==> config.mk <==
export PLATFORM = ihp-sg13g2
export DESIGN_NAME = game_flow_controller
export DESIGN_NICKNAME = d
export VERILOG_FILES = /design/src/rtl/game_pkg.sv /design/src/rtl/game_flow_controller_key.sv /design/src/rtl/game_flow_controller.sv
export SDC_FILE = /design/constraint.sdc
export NUM_CORES = 1
export LEC_CHECK = 0
export ABC_AREA = 1
export BUFFER_PORTS_ARGS = -buffer_cell sg13g2_buf_4
export CORE_MARGIN = 17
export CORE_UTILIZATION = 50
export DETAILED_ROUTE_END_ITERATION = 6
export GPL_ROUTABILITY_DRIVEN = 0
export PLACE_DENSITY = 0.69
export REMOVE_ABC_BUFFERS = 1
export SLEW_MARGIN = 25
export SYNTH_ARGS = -nofsm -noshare
export SYNTH_HDL_FRONTEND = slang
export SYNTH_SLANG_ARGS = --single-unit
export TNS_END_PERCENT = 1
==> constraint.sdc <==
create_clock -name clock -period 2.2 [get_ports clock]
set_input_delay 0.11 -clock clock [delete_from_list [all_inputs] [get_ports clock]]
set_output_delay 0.11 -clock clock [all_outputs]
set_load 0.05 [all_outputs]
==> src/rtl/game_pkg.sv <==
// Shared definitions for the ball-game flow controller.
// State encodings and default timing constants.
package game_pkg;

    typedef enum logic [2:0] {
        ST_MENU  = 3'd0,
        ST_SERVE = 3'd1,
        ST_PLAY  = 3'd2,
        ST_PAUSE = 3'd3,
        ST_OVER  = 3'd4
    } state_e;

    localparam int unsigned SERVE_DELAY_DEF = 50_000_000;
    localparam int unsigned OVER_HOLD_DEF   = 150_000_000;
    localparam int          CNT_W_DEF       = 28;

endpackage

==> src/rtl/game_flow_controller_key.sv <==
// key_press_detect: one-cycle press pulse from a debounced active-low key.
// Ports: clock, reset_n (sync, active-low), key (active-low), press.
module key_press_detect (
    input  logic clock,
    input  logic reset_n,
    input  logic key,
    output logic press
);

    logic prev_q, prev_d;
    logic arm_q, arm_d;

    // arm blocks a press until the key has been seen released, so a key
    // held through reset does not fire when reset lifts.
    always_comb begin
        prev_d = key;
        arm_d  = arm_q | key;
        press  = prev_q & ~key & arm_q;
    end

    always_ff @(posedge clock) begin
        if (!reset_n) begin
            prev_q <= 1'b1;
            arm_q  <= key;
        end else begin
            prev_q <= prev_d;
            arm_q  <= arm_d;
        end
    end

endmodule

==> src/rtl/game_flow_controller.sv <==
// Menu/Serve/Play/Pause/Over sequencer driving the engine enable and reset.
// Ports: clock, reset_n, playKey, menuKey, gameOver -> engineEnable,
// engineReset, stateCode. Macro GAME_FLOW_PAUSE_EN enables the PAUSE state.
module game_flow_controller
    import game_pkg::*;
#(
    parameter int unsigned SERVE_DELAY = SERVE_DELAY_DEF,
    parameter int unsigned OVER_HOLD   = OVER_HOLD_DEF,
    parameter int          CNT_W       = CNT_W_DEF
) (
    input  logic       clock,
    input  logic       reset_n,
    input  logic       playKey,
    input  logic       menuKey,
    input  logic       gameOver,
    output logic       engineEnable,
    output logic       engineReset,
    output logic [2:0] stateCode
);

    localparam logic [CNT_W-1:0] SERVE_LOAD = CNT_W'(SERVE_DELAY - 1);
    localparam logic [CNT_W-1:0] OVER_LOAD  = CNT_W'(OVER_HOLD - 1);

    logic             play_press;
    logic             menu_press;
    logic [2:0]       state_q, state_d;
    logic [CNT_W-1:0] cnt_q, cnt_d;
    logic             en_q, en_d;
    logic             rst_q, rst_d;
    logic             cnt_zero;

    key_press_detect u_play (
        .clock   (clock),
        .reset_n (reset_n),
        .key     (playKey),
        .press   (play_press)
    );

    key_press_detect u_menu (
        .clock   (clock),
        .reset_n (reset_n),
        .key     (menuKey),
        .press   (menu_press)
    );

    assign cnt_zero = (cnt_q == '0);

    always_comb begin
        state_d = state_q;
        cnt_d   = cnt_q;
        case (state_q)
            ST_MENU: begin
                if (!menu_press && play_press) state_d = ST_SERVE;
            end
            ST_SERVE: begin
                if (menu_press)    state_d = ST_MENU;
                else if (cnt_zero) state_d = ST_PLAY;
                else               cnt_d   = cnt_q - 1'b1;
            end
            ST_PLAY: begin
                if (menu_press)      state_d = ST_MENU;
                else if (gameOver)   state_d = ST_OVER;
`ifdef GAME_FLOW_PAUSE_EN
                else if (play_press) state_d = ST_PAUSE;
`endif
            end
`ifdef GAME_FLOW_PAUSE_EN
            ST_PAUSE: begin
                if (menu_press)      state_d = ST_MENU;
                else if (play_press) state_d = ST_PLAY;
            end
`endif
            ST_OVER: begin
                if (menu_press)      state_d = ST_MENU;
                else if (play_press) state_d = ST_SERVE;
                else if (cnt_zero)   state_d = ST_MENU;
                else                 cnt_d   = cnt_q - 1'b1;
            end
            default: state_d = ST_MENU;
        endcase

        // Every entry restarts the shared counter from its full value.
        if (state_d == ST_SERVE && state_q != ST_SERVE) cnt_d = SERVE_LOAD;
        if (state_d == ST_OVER && state_q != ST_OVER)   cnt_d = OVER_LOAD;

        en_d  = (state_d == ST_PLAY);
        // A rematch pulses the engine reset for the first SERVE cycle.
        rst_d = (state_d == ST_MENU) ||
                (state_q == ST_OVER && state_d == ST_SERVE);
    end

    always_ff @(posedge clock) begin
        if (!reset_n) begin
            state_q <= ST_MENU;
            cnt_q   <= '0;
            en_q    <= 1'b0;
            rst_q   <= 1'b1;
        end else begin
            state_q <= state_d;
            cnt_q   <= cnt_d;
            en_q    <= en_d;
            rst_q   <= rst_d;
        end
    end

    assign engineEnable = en_q;
    assign engineReset  = rst_q;
    assign stateCode    = state_q;

endmodule

==> summary.md, run 1 <==
| Metric | Value |
|---|---|
| Status | `complete, no violations` |
| Crit-path max FO | `8` |
| # clock sinks | `36` |
| P&R area growth vs syn | `14.1%` |
| Peak VDD IR | `5.27 mV` |
| WL Metal4 | `189 um` |
| Die X | `122 um` |
| CTS H-Tree Depth | `3` |
| Max-fanout violation count | `0` |
| Initial antenna violation count | `0` |
| Synth cell types | `28` |
| Final min period | `1.93 ns` |
| Finish-stage setup viols | `0` |
| Worst slew margin | `0.885` |
| Setup bufs post-CTS | `0` |
| Final-report hold violation count | `0` |
| Nets | `342` |
| Unrepaired setup endpoints after global routing | `no` |
| Congestion Overflow GR | `0` |
| Total CTS buffers | `9` |
| Max Freq | `519 MHz` |
| Arrival time at the worst endpoint | `2.01 ns` |
| Final period util | `0.876` |
| Worst-path clk slew | `0.04 ns` |
| Port Buffer Count | `9` |
| Worst Skew | `0.00411 ns` |
| Worst r2r src | `cnt_q[0]$_SDFFE_PN0P_` |
| Final ANT Viol Nets | `0` |
| Die ar. | `0.0148 mm^2` |
| Crit Path Class | `reg -> reg` |
| Core area | `0.00726 mm^2` |
| Metal3 Track Usage GR | `0.106` |
| Post-Route Utilization | `0.605` |
| Hold_sp | `playKey` |
| Global route hottest layer | `Metal2` |
| Final slew viol count | `0` |
| Seq/Total Area, Yosys | `0.458` |
| Commonest non-fill, non-tap cell in the layout | `inv_1` |
| Crit path launch | `cnt_q[0]$_SDFFE_PN0P_` |
| Most frequent cells in the layout | `inv_1 (43), nand2_1 (37), dfrbpq_1 (36), tiehi (36), a21oi_1 (34)` |
| Maximum number of pins on one net before global-route repair | `9` |
| Overall Global Routing Usage | `0.0639` |
| CTS tree | `built` |
| Crit end category | `flip-flop` |
| # IOs | `10` |
| Synthesis Warnings | `1` |
| DRC violations left | `0` |
| Clock latency on the worst-skew pair | `0.22 ns` |
| Startpoint types | `flip-flop` |
| Max cap viols | `0` |
| Vias in the first global route | `1871` |
| CTS root buf | `buf_4` |
| Final WL | `6180 um` |
| Router iterations before antenna repair | `4` |
| Metal2 Track Usage GR | `0.155` |
| Wirelength per Cell | `18.2 um` |
| Number of cells produced by synthesis | `277` |
| Die Y | `122 um` |
| Global-route wire length before repair | `10500 um` |
| Via density | `5.55` |
| FF+latch count, synth | `36` |
| HPWL Detailed | `4710 um` |
| Synth Area per Inst | `13.9 um^2` |
| Cell Rows | `22` |
| GR Util Metal4 | `0` |
| Pre-CTS setup slack | `0.217 ns` |
| Type of the worst min-delay path | `in -> reg` |
| Syn Std Cell Area | `0.00385 mm^2` |
| PwrDens | `360 mW/mm^2` |
| Metal2 wire length | `3120 um` |
| Hold Buf Count CTS | `0` |
| P_leak | `193 nW` |
| Clock Tree Buf Depth | `2` |
| # Taps | `0` |
| Initial Utilization | `0.530` |
| Post-synth top flop | `dfrbpq_1` |
| Setup ws final | `0.272 ns` |
| Least-Margin Pin Slew | `0.288 ns` |
| CP required | `2.28 ns` |
| Vias | `1882` |
| Diodes inserted | `0` |
| Setup TNS | `0 ns` |
| Initial DRC Count | `100` |
| DR WL Metal3 | `2860 um` |
| Share of layout cells above drive strength 1 | `0.112` |
==> kinds of logic (layout without fill, tap and decap cells) <==
family,after synthesis,count (layout),synth area share
compound gates,60,60,0.147
xor+xnor,5,5,0.0189
buf+inv,49,76,0.0881
flops,36,36,0.458
other cells,1,36,0.00189
simple gates,126,126,0.286
==> repair_timing <==
item | CTS | global route
setup endpoints to repair | 0 | 2
resized for setup | 0 | 1
hold endpoints to repair | 0 | 0
==> final cells by class <==
| type | instances | area [um^2] |
|---|---|---|
| fillers | 424 | 2870 |
| flip-flops and latches | 36 | 1760 |
| multi-input cells | 191 | 1750 |
| tie cells | 36 | 261 |
| repair buffers | 24 | 254 |
| inverters | 39 | 212 |
| clock buffers | 9 | 131 |
| clock inverters | 4 | 21.8 |
==> path summary, 6_finish.rpt <==
check	to	slack [ns]	cells after the start
min reg2reg	u_menu.arm_q$_DFF_P_	0.32	1
max	cnt_q[23]$_SDFFE_PN0P_	0.27	11
min	u_play.arm_q$_DFF_P_	0.05	2
max reg2reg	cnt_q[23]$_SDFFE_PN0P_	0.27	11
==> per-stage QoR <==
stage	hold WS [ns]	instance area [um^2]	total power, mW	instances
after detailed placement	0.277	4230	1.28	326
after global routing	0.0250	4390	1.67	339
after floorplan	0.179	3980	1.20	302
after CTS	0.0334	4380	1.59	339
after global placement	0.276	4230	1.28	326
final	0.0460	4390	1.58	339
==> layer usage <==
metal	share of wire	up-vias
Metal1	-	1023
Metal4	0.031	0
Metal5	0	-
Metal3	0.46	29
Metal2	0.51	830
==> worst max-delay path, stage by stage (launching register included) <==
cell and delay [ns]:
dfrbpq_1 0.22, nor2_2 0.11, nand4_1 0.25, nor3_2 0.13, nand4_1 0.16, nor3_2 0.12, nand4_1 0.17, buf_1 0.19
nand2_2 0.07, buf_1 0.17, a21oi_1 0.07, nor3_1 0.12
==> cell usage after synthesis (4+ instances only) <==
master / instances / area share
a21oi_1: 34 / 0.080
buf_1: 5 / 0.0094
dfrbpq_1: 36 / 0.46
inv_1: 39 / 0.055
nand2_1: 37 / 0.070
nand2b_1: 5 / 0.012
nand3_1: 12 / 0.028
nand4_1: 7 / 0.020
nor2_1: 21 / 0.040
nor2_2: 11 / 0.031
nor3_1: 16 / 0.038
o21ai_1: 21 / 0.049
xnor2_1: 4 / 0.015
==> flip-flops by register name (all words and copies together), names as in the netlist <==
signal and flops:
u_menu.prev_q 1, stateCode 2, u_play.prev_q 1, u_menu.arm_q 1
engineEnable 1, engineReset 1, u_play.arm_q 1, cnt_q 28
==> power breakdown <==
part	total, mW	switching, mW	internal, mW
registers	0.977	0.0288	0.948
logic	0.302	0.190	0.111
clock network	0.303	0.147	0.155
(Power assumes the default switching activity.)
==> inputs of run 2 (changes only) <==
--- a/config.mk
+++ b/config.mk
@@ -7,11 +7,14 @@
 export LEC_CHECK = 0
 export ABC_AREA = 1
 export BUFFER_PORTS_ARGS = -buffer_cell sg13g2_buf_4
+export CELL_PAD_IN_SITES_DETAIL_PLACEMENT = 0
+export CELL_PAD_IN_SITES_GLOBAL_PLACEMENT = 2
+export CORE_ASPECT_RATIO = 1.2
 export CORE_MARGIN = 17
-export CORE_UTILIZATION = 50
+export CORE_UTILIZATION = 39
 export DETAILED_ROUTE_END_ITERATION = 6
 export GPL_ROUTABILITY_DRIVEN = 0
-export PLACE_DENSITY = 0.69
+export PLACE_DENSITY_LB_ADDON = 0.1
 export REMOVE_ABC_BUFFERS = 1
 export SLEW_MARGIN = 25
 export SYNTH_ARGS = -nofsm -noshare
==> summary.md, run 2 (synthesized netlist as in run 1, its figures left out) <==
| Metric | Value |
|---|---|
| Status | `complete, no violations` |
| Post-DP Area | `0.00425 mm^2 (+0.43%)` |
| CTS resizes | `0 (unchanged)` |
| FF-to-FF End | `cnt_q[4]$_SDFFE_PN0P_` |
| Most frequent cells in the layout | `inv_1 (43), nand2_1 (37), dfrbpq_1 (36), tiehi (36), a21oi_1 (34)` |
| Max-fanout violation count | `0 (unchanged)` |
| Final slew viol count | `0 (unchanged)` |
| Top layer in use | `Metal4` |
| DR WL Metal3 | `2880 um (+0.52%)` |
| Core area | `0.00955 mm^2 (+31%)` |
| Die Y | `143 um (+17%)` |
| HPWL Detailed | `4950 um (+5.0%)` |
| Final WL | `6610 um (+7.1%)` |
| Worst-path clk slew | `0.04 ns (about the same)` |
| FF-to-FF setup slack | `0.46 ns (+0.18 ns)` |
| PwrDens | `362 mW/mm^2 (+0.56%)` |
| Setup bufs post-CTS | `0 (unchanged)` |
| CTS H-Tree Depth | `3 (unchanged)` |
| Total CTS buffers | `9 (unchanged)` |
| Global-route wire length before repair | `11200 um (+6.5%)` |
| WL Metal4 | `108 um (-43%)` |
| # clock sinks | `36 (unchanged)` |
| Tot Pwr | `1.59 mW (+0.72%)` |
| Vias | `1795 (-4.6%)` |
| Initial antenna violation count | `0 (unchanged)` |
| Clock Tree Buf Depth | `2 (unchanged)` |
| Type of the worst min-delay path | `in -> reg` |
| Arrival time at the worst endpoint | `1.85 ns (-0.16 ns)` |
| Max FFs per register | `28 (unchanged)` |
| CTS root buf | `buf_4` |
| Diodes inserted | `0 (unchanged)` |
| Worst Skew | `0.0105 ns (+0.00641 ns)` |
| Max Freq | `573 MHz (+11%)` |
| Unrepaired setup endpoints after global routing | `no` |
| Max cap viols | `0 (unchanged)` |
| Least-Margin Pin Slew | `0.321 ns (+0.0328 ns)` |
| Clock latency on the worst-skew pair | `0.23 ns (about the same)` |
| Final period util | `0.793 (-0.0836)` |
| Most flops, register | `cnt_q` |
| Initial DRC Count | `83 (-17%)` |
| Hold endpoint | `u_play.arm_q$_DFF_P_` |
| Maximum number of pins on one net before global-route repair | `9 (unchanged)` |
| Metal2 wire length | `3630 um (+16%)` |
| Via density | `5.23 (-5.7%)` |
| Congestion Overflow GR | `0 (unchanged)` |
| Final-report hold violation count | `0 (unchanged)` |
| Share of layout cells above drive strength 1 | `0.108 (-0.00422)` |
| Setup TNS | `0 ns (unchanged)` |
| Hold_sp | `playKey` |
| P_leak | `330 nW (+71%)` |
| Nets | `346 (+1.2%)` |
| Crit Path Class | `reg -> reg` |
| Register-to-Register Path Depth | `12 (+1)` |
| Wirelength per Cell | `19.3 um (+5.8%)` |
| Peak VDD IR | `3.40 mV (-36%)` |
| Startpoint types | `flip-flop` |
| Initial Utilization | `0.403 (-0.127)` |
| Port Buffer Count | `9 (unchanged)` |
| Hold Buf Count CTS | `0 (unchanged)` |
| Overall Global Routing Usage | `0.0582 (-0.00574)` |
| # IOs | `10 (unchanged)` |
| Vias in the first global route | `1868 (-0.16%)` |
| Final ANT Viol Nets | `0 (unchanged)` |
| Worst slew margin | `0.872 (-0.0131)` |
| Hold Path Cell Cnt | `2 (unchanged)` |
| Commonest non-fill, non-tap cell in the layout | `inv_1` |
| Final min period | `1.74 ns (-0.184 ns)` |
| DRC violations left | `0 (unchanged)` |
| Cell Rows | `28 (+27%)` |
| Die ar. | `0.0178 mm^2 (+20%)` |
| CP required | `2.31 ns (+0.03 ns)` |
| Crit-path max FO | `8 (unchanged)` |
| Finish-stage setup viols | `0 (unchanged)` |
| # Taps | `0 (unchanged)` |
| CTS tree | `built` |
| Post-route cell area | `0.00440 mm^2 (+0.16%)` |
| P&R area growth vs syn | `14.3%` |
| Worst r2r src | `cnt_q[0]$_SDFFE_PN0P_` |
| Router iterations before antenna repair | `4 (unchanged)` |
| Die X | `125 um (+2.4%)` |
| Crit end category | `flip-flop` |
run 2: worst max-delay path, cell delays in order (launching register included):
cell and delay [ns]:
dfrbpq_1 0.22, nor2_2 0.10, nand4_1 0.15, nor3_2 0.12, nand4_1 0.18, nor3_2 0.11, nand4_1 0.10, buf_2 0.15
buf_1 0.12, buf_1 0.14, buf_1 0.11, a21oi_1 0.07, nor3_1 0.05
run 2: power breakdown:
part | switching [mW] | total [mW] | internal, mW
clock network | 0.159 | 0.314 | 0.155
logic | 0.191 | 0.303 | 0.112
registers | 0.0276 | 0.975 | 0.947
run 2: worst max-delay path by stage:
stage,start,to,slack [ns],cells after the start
CTS,cnt_q[0]$_SDFFE_PN0P_,cnt_q[4]$_SDFFE_PN0P_,0.44,12
global route,cnt_q[0]$_SDFFE_PN0P_,cnt_q[17]$_SDFFE_PP0P_,0.26,12
global placement,cnt_q[0]$_SDFFE_PN0P_,cnt_q[17]$_SDFFE_PP0P_,0.47,12
finish,cnt_q[0]$_SDFFE_PN0P_,cnt_q[4]$_SDFFE_PN0P_,0.46,12
floorplan,cnt_q[0]$_SDFFE_PN0P_,cnt_q[8]$_SDFFE_PN0P_,-0.30,10
detailed placement,cnt_q[0]$_SDFFE_PN0P_,cnt_q[2]$_SDFFE_PN0P_,0.46,12
run 2: area by class of cell:
cell class,count,area [um^2]
clock buffers,9,131
clock inverters,4,21.8
fillers,628,5150
inverters,39,212
multi-input cells,191,1740
flip-flops and latches,36,1760
tie cells,36,261
repair buffers,28,272
run 2: metrics by stage:
step                hold slack (ns)   util  std cells  setup slack [ns]
floorplan                     0.179      -        302            -0.298
global placement              0.275  0.445        330             0.468
detailed placement            0.278  0.445        330             0.464
CTS                          0.0282  0.461        343             0.444
global route                 0.0100  0.461        343             0.260
finish                       0.0416  0.461        343             0.456
run 2: routing by layer:
metal   vias to the layer above  track usage
Metal1                     1031            -
Metal2                      739        0.155
Metal3                       25       0.0873
Metal4                        0            0
Metal5                        -            0
